===== src/rtl/segment_pkg.sv =====
// 7-segment pattern types and active-low decimal glyph table, shared by the encoder and decoder sides.
// Bit map: 0 top, 1 up-right, 2 low-right, 3 bottom, 4 low-left, 5 up-left, 6 middle; 0 = lit.
package segment_pkg;

  typedef logic [6:0] seg_pattern_t;

  typedef struct packed {
    logic [3:0] value;
    logic       blank;
    logic       illegal;
  } seg_dec_t;

  localparam seg_pattern_t SEG_0     = 7'h40;
  localparam seg_pattern_t SEG_1     = 7'h79;
  localparam seg_pattern_t SEG_2     = 7'h24;
  localparam seg_pattern_t SEG_3     = 7'h30;
  localparam seg_pattern_t SEG_4     = 7'h19;
  localparam seg_pattern_t SEG_5     = 7'h12;
  localparam seg_pattern_t SEG_6     = 7'h02;
  localparam seg_pattern_t SEG_7     = 7'h78;
  localparam seg_pattern_t SEG_8     = 7'h00;
  localparam seg_pattern_t SEG_9     = 7'h10;
  localparam seg_pattern_t SEG_BLANK = 7'h7F;

  localparam logic [3:0] DIG_BLANK   = 4'hF;
  localparam logic [3:0] DIG_ILLEGAL = 4'hE;

endpackage


===== src/rtl/segment_pattern_dec.sv =====
// Decodes one active-low 7-segment pattern back to a BCD value with blank/illegal flags.
// Latency: combinational; backpressure: none.
module segment_pattern_dec
  import segment_pkg::*;
(
  input  seg_pattern_t pat,
  output seg_dec_t     dec
);

  always_comb begin
    dec.value   = DIG_ILLEGAL;
    dec.blank   = 1'b0;
    dec.illegal = 1'b0;
    case (pat)
      SEG_0:     dec.value = 4'd0;
      SEG_1:     dec.value = 4'd1;
      SEG_2:     dec.value = 4'd2;
      SEG_3:     dec.value = 4'd3;
      SEG_4:     dec.value = 4'd4;
      SEG_5:     dec.value = 4'd5;
      SEG_6:     dec.value = 4'd6;
      SEG_7:     dec.value = 4'd7;
      SEG_8:     dec.value = 4'd8;
      SEG_9:     dec.value = 4'd9;
      SEG_BLANK: begin
        dec.value = DIG_BLANK;
        dec.blank = 1'b1;
      end
      default:   dec.illegal = 1'b1;
    endcase
  end

endmodule


===== src/rtl/segment_scan_dec.sv =====
// Snoops a multiplexed active-low 7-segment bus, rebuilds each scanned digit and reports whole frames.
// Latency: pins->capture 2+STABLE_CYCLES, last capture->o_valid 1; backpressure: none (passive monitor).
module segment_scan_dec
  import segment_pkg::*;
#(
  parameter int DIGITS        = 4,
  parameter int STABLE_CYCLES = 4,
  parameter int TIMEOUT       = 65536,
  parameter bit AN_ACTIVE_LOW = 1'b1
)(
  input  logic                  i_clk,
  input  logic                  i_rst_n,
  input  logic [6:0]            i_seg,
  input  logic [DIGITS-1:0]     i_an,
  output logic [4*DIGITS-1:0]   o_bcd,
  output logic [DIGITS-1:0]     o_blank,
  output logic                  o_valid,
  output logic                  o_err,
  output logic                  o_stale
);

  localparam int SEL_W  = (DIGITS > 1) ? $clog2(DIGITS) : 1;
  localparam int CNT_W  = $clog2(STABLE_CYCLES);
  localparam int IDLE_W = $clog2(TIMEOUT);
  localparam logic [CNT_W-1:0]  CNT_MAX  = CNT_W'(STABLE_CYCLES - 1);
  localparam logic [IDLE_W-1:0] IDLE_MAX = IDLE_W'(TIMEOUT - 1);
  localparam logic [DIGITS-1:0] AN_IDLE  = AN_ACTIVE_LOW ? {DIGITS{1'b1}} : {DIGITS{1'b0}};

  seg_pattern_t      seg_s1, seg_s2;
  logic [DIGITS-1:0] an_s1, an_s2;

  always_ff @(posedge i_clk or negedge i_rst_n) begin
    if (!i_rst_n) begin
      seg_s1 <= SEG_BLANK;
      seg_s2 <= SEG_BLANK;
      an_s1  <= AN_IDLE;
      an_s2  <= AN_IDLE;
    end else begin
      seg_s1 <= i_seg;
      seg_s2 <= seg_s1;
      an_s1  <= i_an;
      an_s2  <= an_s1;
    end
  end

  logic [DIGITS-1:0] an_act;
  logic              sel_ok;
  logic [SEL_W-1:0]  sel;

  always_comb begin
    an_act = AN_ACTIVE_LOW ? ~an_s2 : an_s2;
    sel_ok = $onehot(an_act);
    sel    = '0;
    for (int k = 0; k < DIGITS; k++) begin
      if (an_act[k]) sel = SEL_W'(k);
    end
  end

  // Stability tracking: the (sel,seg) pair must repeat for STABLE_CYCLES before one capture.
  logic              prev_ok;
  logic [SEL_W-1:0]  prev_sel;
  seg_pattern_t      prev_seg;
  logic [CNT_W-1:0]  cnt;
  logic              done;
  logic              same;
  logic              capture;

  assign same    = prev_ok && (prev_sel == sel) && (prev_seg == seg_s2);
  assign capture = sel_ok && same && (cnt == CNT_MAX) && !done;

  always_ff @(posedge i_clk or negedge i_rst_n) begin
    if (!i_rst_n) begin
      prev_ok  <= 1'b0;
      prev_sel <= '0;
      prev_seg <= SEG_BLANK;
      cnt      <= '0;
      done     <= 1'b0;
    end else if (!sel_ok) begin
      prev_ok <= 1'b0;
      cnt     <= '0;
      done    <= 1'b0;
    end else begin
      prev_ok  <= 1'b1;
      prev_sel <= sel;
      prev_seg <= seg_s2;
      if (!same) begin
        cnt  <= '0;
        done <= 1'b0;
      end else begin
        if (cnt != CNT_MAX) cnt <= cnt + CNT_W'(1);
        if (capture) done <= 1'b1;
      end
    end
  end

  seg_dec_t dec;

  segment_pattern_dec u_pattern_dec (
    .pat (seg_s2),
    .dec (dec)
  );

  logic [DIGITS-1:0][3:0] staging;
  logic [DIGITS-1:0]      blank_st;
  logic [DIGITS-1:0]      ill_st;
  logic [DIGITS-1:0]      mask;
  logic [IDLE_W-1:0]      idle;
  logic                   frame_done;
  logic                   idle_max;

  assign frame_done = &mask;
  assign idle_max   = (idle == IDLE_MAX);

  // A capture in the same cycle as a frame load or timeout starts the next frame, so it is applied last.
  always_ff @(posedge i_clk or negedge i_rst_n) begin
    if (!i_rst_n) begin
      staging  <= '0;
      blank_st <= '0;
      ill_st   <= '0;
      mask     <= '0;
      idle     <= '0;
      o_bcd    <= '0;
      o_blank  <= '1;
      o_valid  <= 1'b0;
      o_err    <= 1'b0;
      o_stale  <= 1'b1;
    end else begin
      o_valid <= 1'b0;
      if (capture)        idle <= '0;
      else if (!idle_max) idle <= idle + IDLE_W'(1);

      if (frame_done) begin
        o_bcd   <= staging;
        o_blank <= blank_st;
        o_err   <= |ill_st;
        o_valid <= 1'b1;
        o_stale <= 1'b0;
        mask    <= '0;
        ill_st  <= '0;
      end else if (idle_max && !capture) begin
        o_stale  <= 1'b1;
        mask     <= '0;
        staging  <= '0;
        blank_st <= '0;
        ill_st   <= '0;
      end

      if (capture) begin
        staging[sel]  <= dec.value;
        blank_st[sel] <= dec.blank;
        ill_st[sel]   <= dec.illegal;
        mask[sel]     <= 1'b1;
      end
    end
  end

endmodule


===== config.mk =====
export PLATFORM = ihp-sg13g2
export DESIGN_NAME = segment_scan_dec
export DESIGN_NICKNAME = d
export VERILOG_FILES = /design/src/rtl/segment_pkg.sv /design/src/rtl/segment_pattern_dec.sv /design/src/rtl/segment_scan_dec.sv
export SDC_FILE = /design/constraint.sdc
export NUM_CORES = 1
export LEC_CHECK = 0
export ABC_AREA = 1
export BUFFER_PORTS_ARGS = -buffer_cell sg13g2_buf_4
export CAP_MARGIN = 20
export CORE_MARGIN = 18
export CORE_UTILIZATION = 60
export CTS_BUF_LIST = sg13g2_buf_2
export DETAILED_ROUTE_END_ITERATION = 6
export PLACE_DENSITY = 0.83
export RECOVER_POWER = 25
export SETUP_SLACK_MARGIN = 0.2
export SYNTH_ARGS = -nofsm -noshare
export SYNTH_HDL_FRONTEND = slang
export SYNTH_SLANG_ARGS = --single-unit

===== constraint.sdc =====
create_clock -name i_clk -period 1.8 [get_ports i_clk]
set_input_delay 0.18 -clock i_clk [delete_from_list [all_inputs] [get_ports i_clk]]
set_output_delay 0.18 -clock i_clk [all_outputs]
set_load 0.1 [all_outputs]

**After elaboration in Yosys (flattened, before gate mapping)**

Cells that the tools add are included.

- Register bits: 102
- Latch bits: 0
- Memory bits (writable): 0
- Bits in read-only memories: 0
- Input port bits: 13
- Logic and storage cells: 101
- Memories: 0

- Add/subtract/negate cells: 5
- Multiply operators: 0
- Div/mod/pow operators: 0
- Order comparisons: 2
- Equal/unequal tests: 19
- Shift-type cells: 0
- Muxes and demuxes: 37
- Bitwise gates (word level): 2
- Reductions and logical operators: 14

Operator list:

| cell | number |
|---|---|
| two-way mux 16 bit | 5 |
| case mux 4 bit (11 select lines) | 1 |
| two-way mux 4 bit | 10 |
| == test 7 bit, second input constant | 4 |
| == test 7 x 5 -> 1 bit, second input constant | 3 |
| adder 16 x 1 -> 16 bit, second input constant | 1 |
| bitwise mux 16 bit | 1 |
| == test 16 bit, second input constant | 1 |
| == test 7 x 6 -> 1 bit, second input constant | 2 |
| two-way mux 1 bit | 11 |
| OR reduction 11 bit | 1 |
| two-way mux 2 bit | 5 |
| bitwise mux 4 bit | 2 |
| demux 4 bit (select 2 bit) | 1 |
| == test 7 x 2 -> 1 bit, second input constant | 1 |
| == test 7 bit | 1 |
| logical AND 1 bit | 7 |
| zero test 7 bit | 1 |
| inequality test 3 x 2 -> 1 bit, second input constant | 2 |
| adder 1 x 1 -> 2 bit | 2 |
| inequality test 2 bit, second input constant | 2 |
| inverter 4 bit | 1 |
| bitwise OR 4 bit | 1 |
| AND reduction 4 bit | 1 |
| 11 further kinds | 12 |

**Longest topological paths before layout**

Gate-level depths: netlist of the first run.

- Depth in word-level cells: 16
- Depth in mapped cells: 16
- Mapped depth without buffers: 15

**Hierarchy**

A second synthesis of the first run with hierarchy kept.

- Cell total of the unflattened synthesis: 458
- Area total of the unflattened synthesis: 8115.8 um^2

By module, submodules not included:

| module | instances | cells an instance | area an instance (um^2) | sequential area each (um^2) |
|---|---|---|---|---|
| segment_scan_dec | 1 | 401 | 7596.9 | 4996.9 |
| segment_pattern_dec | 1 | 57 | 518.9 | 0.0 |

**Worst setup path after synthesis of the first run**

Ideal clock, no wire load.

- Path kind: reg2reg
- Start point: register idle[2]
- End point: register staging[11] (netlist bit)
- Setup time: 118 ps
- Arrival time: 1448 ps
- Data required time: 1682 ps
- Setup slack: 234 ps
- Stages on the path, launching flop included: 11
- Path buffers: 1
- Path through: dfrbpq_1 inv_8 nor3_2 nand4_1 nor3_2 nand4_1 nor3_2 nand4_1 buf_4 nand2_2 nand2_2

- Longest elaborated chain between the ends: 6

RTL lines:

| element | line | text |
|---|---|---|
| start: declaration | segment_scan_dec.sv:107 | `logic [IDLE_W-1:0] idle;` |
| start signal: assignment | segment_scan_dec.sv:130 | `else if (!idle_max) idle <= idle + IDLE_W'(1);` |
| == test 16 bit (*) | segment_scan_dec.sv:112 | `assign idle_max = (idle == IDLE_MAX);` |
| logical AND 1 bit (*) | segment_scan_dec.sv:140 | `end else if (idle_max && !capture) begin` |
| two-way mux 16 bit (*) | segment_scan_dec.sv:140 |  |
| two-way mux 16 bit (*) | segment_scan_dec.sv:132 | `if (frame_done) begin` |
| bitwise mux 16 bit | segment_scan_dec.sv:149 | `staging[sel] <= dec.value;` |
| two-way mux 16 bit (*) | segment_scan_dec.sv:148 | `if (capture) begin` |
| end signal: indexed assignment | segment_scan_dec.sv:149 |  |
| end: declaration | segment_scan_dec.sv:103 | `logic [DIGITS-1:0][3:0] staging;` |

Every way passes the cells marked *; elsewhere a longest branch is shown, timed or not.
A chain may end at the register's enable or synchronous reset.

**Final worst setup path of the first run**

- Start point: register idle[0]
- End point: register idle[10]

- Longest elaborated chain between the ends: 3
- Elaborated cells between the ends (all ways): 5

RTL lines:

| element | line | text |
|---|---|---|
| adder 16 x 1 -> 16 bit | segment_scan_dec.sv:130 |  |
| two-way mux 16 bit | segment_scan_dec.sv:130 |  |
| two-way mux 16 bit | segment_scan_dec.sv:129 | `if (capture) idle <= '0;` |

Several ways; a longest one is shown, not always the timed one. The select of a mux whose other input is x is not followed.

==> results of run 1 <==
-- routing by layer --
layer,part of all wire,vias to the layer above,GRT usage
Metal4,0.064,2,0
Metal2,0.54,1520,0.206
Metal5,0.0023,-,0
Metal1,-,1842,-
Metal3,0.40,124,0.112
-- worst reg2reg max path, stage delays in order (launching register included) --
cell and delay [ps]:
dfrbpq_2 230, nand2_2 60, nor3_2 120, nand4_1 150
nor3_2 130, nand4_1 160, nor3_2 140, buf_2 120
nand3_1 90, buf_4 120, buf_2 110, o21ai_1 50
-- sequential cells by signal, indices dropped and copies added, names as in the netlist --
signal,count
an_s1,4
prev_seg,7
prev_sel,2
mask,4
done,1
seg_s2,7
idle,16
o_blank,4
o_stale,1
o_err,1
staging,16
an_s2,4
o_bcd,16
blank_st,4
o_valid,1
cnt,2
ill_st,4
prev_ok,1
seg_s1,7
-- per-stage QoR --
stage	total power, uW	cells	setup slack, ps
final	3910	613	200
after global routing	4030	613	41.3
after CTS	3920	595	170
after detailed placement	3290	547	19.9
after global placement	3280	547	55.7
after floorplan	3220	485	234
-- repair_timing --
action                                  4_1_cts  5_1_grt
gates resized for setup                      14       22
endpoints found under the hold margin        11        2
endpoints found under the setup margin       42       45
setup buffers                                10       17
pin swaps                                     4       10
hold buffers                                 11        1
-- synth_stat cells, drive strengths merged --
master / n / share of area
nor2: 66 / 0.059
nand2b: 4 / 0.0044
nand2: 106 / 0.11
nand3: 17 / 0.019
buf: 12 / 0.019
inv: 70 / 0.048
a22oi: 1 / 0.0013
a21oi: 34 / 0.037
nor2b: 13 / 0.014
and3: 1 / 0.0015
xor2: 3 / 0.0053
nor4: 2 / 0.0026
dfrbpq: 102 / 0.61
o21ai: 25 / 0.028
nand4: 4 / 0.0053
nor3: 12 / 0.016
nand3b: 3 / 0.0046
and2: 3 / 0.0033
xnor2: 7 / 0.012
-- power by group through the flow --
stage	Combinational [uW]	Sequential, uW	Clock (uW)
floorplan	66.5	3150	0
global placement	127	3150	0
detailed placement	137	3160	0
CTS	154	3090	675
global route	181	3090	761
finish	161	3100	649
-- path summary, 6_finish.rpt --
path	startpoint	endpoint	slack [ps]	cells after the start
max	idle[0]	idle[10]	200	11
min	seg_s1[5]	seg_s2[5]	190	0
max reg2reg	idle[0]	idle[10]	200	11
min reg2reg	seg_s1[5]	seg_s2[5]	190	0
max in group asynchronous	i_rst_n	idle[2]	740	4
min in group asynchronous	i_rst_n	prev_seg[1]	500	2
-- kinds of logic after synthesis --
kind of cell | Yosys count
AO/OA/AOI/OAI | 60
XOR/XNOR | 10
buffers and inverters | 82
flip-flops | 102
AND/OR/NAND/NOR | 231
-- area by class of cell --
type	instances	share of cell area
Clock buffer	17	0.0159
Clock inverter	10	0.00561
Inverter	70	0.0419
Multi-Input combinational cell	301	0.282
Sequential cell	102	0.516
Timing Repair Buffer	113	0.138
==> impl_metrics.toml, run 1 <==
[critical_path]
critPathArrivalTime_ps = 1800
worst_setup_path_start_kind = "flip-flop"
crit_slowest_cell = "dfrbpq_2"
crit_path_end_kind = "flip-flop"
critPathRequiredTime_ps = 2000
crit_type = "reg2reg"
path_cells = "nand2_2 > nor3_2 > nand4_1 > nor3_2 > nand4_1 > nor3_2 > buf_2 > nand3_1 > buf_4 > buf_2 > o21ai_1"
cp_top_family = "simple AND/OR/NAND/NOR gates"
slowest_delay_ps = 230
worstPathBufferInverterCount = 3
crit_fanout = 7
cp_common_cell = "nor3_2"

[yosys]
synth.distinct_cells = 26
synth_xor_area_frac = 0.0176
synth_warnings = 1
synth_mux_area_frac = 0
synth_area_per_cell_um2 = 17.0
synth_compound_area_frac = 0.0664
yosysSeqAreaShare = 0.607
syn_area_um2 = 8230
synth_comb_area_leader = "simple AND/OR/NAND/NOR gates"
synthSimpleGateAreaFrac = 0.241
syn_nets = 498
synth_seq_cells = 102
synthCells = 485

[drt]
detail-route-antenna-nets = 0
viasPerCell = 5.69
drt-initial-drc-count = 262
wl_metal4_um = 829
drc = 0
wl_per_cell_um = 21.0
first_pass_iters = 4
dr_wl_metal3_mm = 5.10
via_count = 3488
wl_metal2_mm = 6.91
finalWirelength_mm = 12.9

[status]
outcome = "finished, violations left"
violations = "max-fanout violations"

[power_and_ir_drop]
ir_worst_vdd_uv = 5420
p_clk_frac = 0.166
swShare = 0.143
p_leak_uw = 0.288
p_int_uw = 3350
power_frac_comb = 0.041
p_per_area_nw_per_um2 = 403
p_sw_uw = 559
sequentialPowerShare = 0.793

[placed_design]
place_area_um2 = 8890
gp_congestion = 0.474
dp.final_hpwl_mm = 9.24
portBuffers = 35

[clock_network]
cts_root_buffer = "buf_2"
clk_latency_ps = 340
cts_sinks = 102
clk_pin_slew_ps = 80
cts_tree = "built"
cts_buffer_depth = 2
htree_num_levels = 4
cts_buffers = 17

[cells_and_area]
area_delta_synth_final_pct = 17.8
drive_above_1_share = 0.206
layout.nets = 618
final_common_cell = "dfrbpq_1"
final_cell_mix = "dfrbpq_1, inv_1, nor2_1"
diodes = 0
seq_area_um2 = 5000
multi_input_area_um2 = 2730
filler_cell_count = 547
final_area_um2 = 9690
final_util = 0.733

[sta]
rsz0062_at_grt = "true"
fanout_violations = 1
worst_pin_slew_ps = 322
hold_viol_final = 0
tns_ps = 0
slew_viol_final = 0
finalHoldWorstSlack_ps = 195
slew_headroom = 0.872
period_share = 0.889
period_minus_slack_ps = 1600
max_freq_ghz = 0.625
setup_viol = 0
skew_ps = 13.5

[floorplan]
die_area_um2 = 23400
die_h_um = 153
io_pins = 36
start_util = 0.622
rows = 30
coreArea_um2 = 13200
die_w_um = 153
n_tap_cell = 0

[grt]
antenna_found_initial = 0
grt-ovfl-total = 0
grt_first_pass_wirelength_mm = 20.8
grt_max_degree = 17
track_usage = 0.0767
grt_pass1_vias = 3382

[run]
maxCapViolations = 0

[hold_path]
min_path_type = "reg2reg"
Note: power is estimated with default switching activity, not from simulation.
==> inputs of run 2 (changes only) <==
--- a/config.mk
+++ b/config.mk
@@ -9,10 +9,9 @@
 export BUFFER_PORTS_ARGS = -buffer_cell sg13g2_buf_4
 export CAP_MARGIN = 20
 export CORE_MARGIN = 18
-export CORE_UTILIZATION = 60
+export CORE_UTILIZATION = 25
 export CTS_BUF_LIST = sg13g2_buf_2
 export DETAILED_ROUTE_END_ITERATION = 6
-export PLACE_DENSITY = 0.83
 export RECOVER_POWER = 25
 export SETUP_SLACK_MARGIN = 0.2
 export SYNTH_ARGS = -nofsm -noshare
==> run 2 against run 1 <==
  * The run still ends with max-fanout violations unresolved
  * Flip-flop and latch count stayed put
  * Worst hold slack worse by 1.7 ps
  * Clock skew is 3.7 ps lower
  * Combinational power is 2% lower
  * Global-route usage is 3.9 points lower
  * Sequential power hardly changed
  * Total power is 0.77% higher
  * Routed wire length is 0.68% higher
  * Critical endpoint is now staging[11]
  * Non-clock buffer count is 3 higher
  * Final cell count is 0.49% higher
  * First-iteration DRC count is 45% lower
==> impl_metrics.toml, run 2 (same netlist as run 1, synthesis figures left out) <==
[power_and_ir_drop]
swShare = 0.150
p_leak_uw = 1.45
p_sw_uw = 590
p_clk_frac = 0.174
p_int_uw = 3340
power_frac_comb = 0.040
p_per_area_nw_per_um2 = 409
ir_worst_vdd_uv = 6520
sequentialPowerShare = 0.786

[grt]
grt-ovfl-total = 0
track_usage = 0.0378
grt_pass1_vias = 3565
grt_max_degree = 17
grt_first_pass_wirelength_mm = 21.1
antenna_found_initial = 0

[floorplan]
die_w_um = 217
start_util = 0.256
io_pins = 36
die_area_um2 = 47300
rows = 47
die_h_um = 217
coreArea_um2 = 32100
n_tap_cell = 0

[drt]
dr_wl_metal3_mm = 6.20
drc = 0
wl_metal4_um = 100
detail-route-antenna-nets = 0
wl_metal2_mm = 6.66
viasPerCell = 5.42
drt-initial-drc-count = 145
via_count = 3337
wl_per_cell_um = 21.0
top_layer_used = "Metal4"
first_pass_iters = 4
finalWirelength_mm = 13.0

[cells_and_area]
final_common_cell = "dfrbpq_1"
area_delta_synth_final_pct = 17.1
layout.nets = 621
diodes = 0
filler_cell_count = 2132
drive_above_1_share = 0.205
reg_top3 = "idle x16, o_bcd x16, staging x16"
final_area_um2 = 9630
final_cell_mix = "dfrbpq_1, inv_1, nand2_1"

[clock_network]
cts_buffers = 17
cts_sinks = 102
htree_num_levels = 4
cts_tree = "built"
cts_root_buffer = "buf_2"
clk_pin_slew_ps = 80
clk_latency_ps = 350
cts_buffer_depth = 2

[sta]
slew_headroom = 0.871
rsz0062_at_grt = "true"
tns_ps = 0
slew_viol_final = 0
period_share = 0.844
skew_ps = 9.83
max_freq_ghz = 0.658
hold_viol_final = 0
period_minus_slack_ps = 1520
setup_viol = 0
worst_pin_slew_ps = 324
fanout_violations = 1

[critical_path]
crit_type = "reg2reg"
critPathLaunch = "idle[1]"
critPathArrivalTime_ps = 1760
critPathRequiredTime_ps = 2040
crit_fanout = 8
r2r_cells = 10
crit_path_end_kind = "flip-flop"
rr_startpoint = "idle[1]"
worst_setup_path_start_kind = "flip-flop"

[hold_path]
min_path_type = "reg2reg"
hold-path-cell-count = 0
min-delay-start = "seg_s1[6]"

[placed_design]
portBuffers = 35
gp_congestion = 0.481
place_area_um2 = 8950
dp.final_hpwl_mm = 9.36

[run]
maxCapViolations = 0

[status]
violations = "max-fanout violations"
outcome = "finished, violations left"
==> run 2: cell types whose count changed in the layout (fill, tap and decap cells not counted), sizes merged <==
cell and delta:
buf +3
==> run 2: what timing repair did <==
item | CTS | global route
hold buffers | 11 | 1
hold endpoints to repair | 11 | 3
gates cloned | 0 | 0
setup endpoints to repair | 43 | 44
pin swaps | 7 | 16
resized for setup | 8 | 29
setup buffers | 9 | 12
==> run 2: cell type report <==
| class | instances | area [um^2] | share of cell area |
|---|---|---|---|
| flip-flops and latches | 102 | 5010 | 0.520 |
| clock inverters | 10 | 54.4 | 0.00565 |
| repair buffers | 116 | 1280 | 0.133 |
| inverters | 70 | 417 | 0.0433 |
| multi-input cells | 301 | 2710 | 0.281 |
| clock buffers | 17 | 154 | 0.0160 |
==> run 2: path summary, 6_finish.rpt <==
kind	endpoint	slack (ps)
worst min-delay path	seg_s2[6]	190
worst max-delay path	staging[11]	280
worst min register to register	seg_s2[6]	190
worst max register to register	staging[11]	280
max in group asynchronous	o_bcd[7]	740
min in group asynchronous	seg_s1[1]	510
==> run 2: stage by stage <==
step	power, uW	hold slack, ps	cells	worst slack [ps]	util
finish	3930	193	616	281	0.300
global route	4060	205	616	175	0.300
CTS	3950	29.0	603	201	0.293
detailed placement	3290	184	556	19.0	0.278
global placement	3290	184	556	127	0.278
floorplan	3220	184	485	234	-
==> run 2: worst max-delay path, cell delays in order (launching register included) <==
cell and delay [ps]:
dfrbpq_2 220, nand2_2 80, nor3_2 90, nand4_1 150, nor3_2 120, nand4_1 150
nor3_2 150, nand4_1 200, buf_4 170, nand2_2 40, nand2_2 40
==> run 2: layer usage <==
layer   GRT usage  vias up
Metal5          0        -
Metal4          0        0
Metal3     0.0689       28
Metal2     0.0836     1469
Metal1          -     1840
==> run 2: power groups by stage <==
stage	logic (uW)	registers, uW	clock network [uW]
after floorplan	66.5	3150	0
after global routing	177	3090	798
final	157	3090	685
after detailed placement	138	3150	0
after CTS	153	3080	715
after global placement	135	3150	0
==> inputs of run 3 (changes only) <==
--- a/config.mk
+++ b/config.mk
@@ -5,7 +5,7 @@
 export SDC_FILE = /design/constraint.sdc
 export NUM_CORES = 1
 export LEC_CHECK = 0
-export ABC_AREA = 1
+export ABC_AREA = 0
 export BUFFER_PORTS_ARGS = -buffer_cell sg13g2_buf_4
 export CAP_MARGIN = 20
 export CORE_MARGIN = 18
==> constraint.sdc (replaced) <==
create_clock -name i_clk -period 1.5 [get_ports i_clk]
set_input_delay 0.15 -clock i_clk [delete_from_list [all_inputs] [get_ports i_clk]]
set_output_delay 0.15 -clock i_clk [all_outputs]
set_load 0.1 [all_outputs]
==> run 3 against run 2 <==
  * The flow still finishes with violations (max-fanout violations)
  * Design area down 0.11%
  * Setup slack lost 160 ps
  * Register-to-register slack worse by 160 ps
==> impl_metrics.toml, run 3 <==
[cells_and_area]
area_delta_synth_final_pct = 18.8
reg_top3 = "idle x16, o_bcd x16, staging x16"
final_common_cell = "dfrbpq_1"
final_area_um2 = 9620
final_cell_mix = "dfrbpq_1, buf_1, inv_1"
drive_above_1_share = 0.187
layout.nets = 540
diodes = 0

[sta]
hold_viol_final = 0
skew_ps = 15.6
slew_viol_final = 0
slew_headroom = 0.879
max_freq_ghz = 0.724
period_minus_slack_ps = 1380
period_share = 0.921
setup_viol = 0
fanout_violations = 1
rsz0062_at_grt = "true"
worst_pin_slew_ps = 303

[clock_network]
cts_sinks = 102
cts_buffers = 17
cts_root_buffer = "buf_2"
cts_buffer_depth = 2
cts_tree = "built"
clk_pin_slew_ps = 90
clk_latency_ps = 350
htree_num_levels = 4

[yosys]
yosys.cell_count.top_type = "dfrbpq_1"
synth_mux_area_frac = 0.0562
yosys_most_used_dff = "dfrbpq_1"
synth.top_cell.area_share = 0.617
synth.distinct_cells = 32
yosysSeqAreaShare = 0.617
synth_compound_area_frac = 0.0858
synth_xor_area_frac = 0.0358
synthCells = 400
synthSimpleGateAreaFrac = 0.150
synth_common_cells = "dfrbpq_1, o21ai_1, nand3_1, inv_1, nand2_1"
synth_warnings = 1
synth_area_per_cell_um2 = 20.2
syn_area_um2 = 8100
synth_top_area_cell = "dfrbpq_1"
ys_top_cells_by_area = "dfrbpq_1, mux2_1, o21ai_1, nand3_1, nand2_1"
synth_comb_area_leader = "simple AND/OR/NAND/NOR gates"
syn_nets = 413
synth_seq_cells = 102

[critical_path]
crit_type = "reg2reg"
critPathArrivalTime_ps = 1620
worst_setup_path_start_kind = "flip-flop"
r2r_end = "staging[9]"
r2r_setup_slack_ps = 120
critPathRequiredTime_ps = 1740
rr_startpoint = "prev_seg[6]"
r2r_cells = 7
crit_path_end_kind = "flip-flop"
crit_fanout = 5

[grt]
grt_pass1_vias = 3329
track_usage = 0.0390
grt_first_pass_wirelength_mm = 21.1
antenna_found_initial = 0
grt_max_degree = 17
grt-ovfl-total = 0

[hold_path]
min-delay-start = "an_s1[1]"
min_to = "an_s2[1]"
min_path_type = "reg2reg"
hold-path-cell-count = 0

[drt]
first_pass_iters = 4
drt-initial-drc-count = 163
detail-route-antenna-nets = 0
wl_per_cell_um = 24.8
finalWirelength_mm = 13.4
via_count = 3237
viasPerCell = 5.99
drc = 0

[power_and_ir_drop]
p_per_area_nw_per_um2 = 503
p_leak_uw = 1.43
total_power_uw = 4840
ir_worst_vdd_uv = 7570

[floorplan]
n_tap_cell = 0
die_w_um = 216
io_pins = 36
die_h_um = 216
rows = 47
coreArea_um2 = 31900
start_util = 0.254
die_area_um2 = 46700

[placed_design]
portBuffers = 35
place_area_um2 = 8710
gp_congestion = 0.450
dp.final_hpwl_mm = 9.87

[run]
maxCapViolations = 0

[status]
outcome = "finished, violations left"
violations = "max-fanout violations"
==> run 3: cell types whose count changed after synthesis, moves of 15 or more <==
cell | before | now
a21oi_1 | 34 | 19
inv_1 | 67 | 27
mux2_1 | 0 | 24
nand2_1 | 64 | 25
nand2_2 | 42 | 0
nor2_1 | 65 | 21
==> run 3: worst max-delay path, stage by stage, from the launching register on <==
cell	delay [ps]
dfrbpq_1	220
xnor2_1	100
nand4_1	150
nor3_2	160
buf_2	120
and4_1	170
mux2_2	230
a21o_1	130
==> run 3: repair_timing <==
item	CTS	global route
setup endpoints to repair	43	55
resized for setup	29	28
setup buffers	15	15
endpoints found under the hold margin	12	0
cloned	0	0
hold buffers	12	0
pin swaps	20	18
==> run 3: power by group <==
group	switching (uW)	internal (uW)
sequential	32.9	3700
combinational	119	113
clock	567	305
total	718	4120
==> run 3: how the worst max path moves through the flow <==
| stage | from | endpoint | slack (ps) | cells after the start |
|---|---|---|---|---|
| floorplan | seg_s2[0] | staging[10] | 210 | 7 |
| global placement | seg_s2[1] | staging[14] | 100 | 8 |
| detailed placement | idle[1] | idle[12] | -20 | 6 |
| CTS | seg_s2[2] | staging[10] | 140 | 7 |
| global route | seg_s2[1] | staging[8] | 20 | 7 |
| finish | prev_seg[6] | staging[9] | 120 | 7 |
==> run 3: layer usage <==
| layer | routed length, um | vias to the layer above | share of wire | GRT usage |
|---|---|---|---|---|
| Metal5 | 13 | - | 0.00097 | 0 |
| Metal4 | 253 | 2 | 0.019 | 0 |
| Metal3 | 5510 | 65 | 0.41 | 0.0604 |
| Metal1 | - | 1729 | - | - |
| Metal2 | 7610 | 1441 | 0.57 | 0.0996 |
==> run 3: cell families (layout without fill, tap and decap cells) <==
logic type      Yosys count  after routing
buf+inv                  50            190
flops                   102            102
compound gates           70             70
simple gates            133            133
mux                      25             25
xor+xnor                 20             20
==> run 3: per-stage QoR <==
stage	cells	setup slack (ps)	hold slack (ps)	utilization	TNS [ps]
6_report	540	119	205	0.302	0
5_1_grt	540	23.9	204	0.302	0
4_1_cts	525	138	208	0.295	0
3_5_place_dp	466	-16.8	185	0.273	-16.8
3_3_place_gp	466	98.8	185	0.273	0
2_1_floorplan	400	211	184	-	0
==> run 3: area by class of cell <==
type | instances | area [um^2]
inverter | 27 | 147
fill | 2104 | 22300
sequential | 102 | 5020
timing repair buffer | 131 | 1420
multi-input combinational | 248 | 2780
clock inverter | 10 | 54.4
clock buffer | 22 | 200
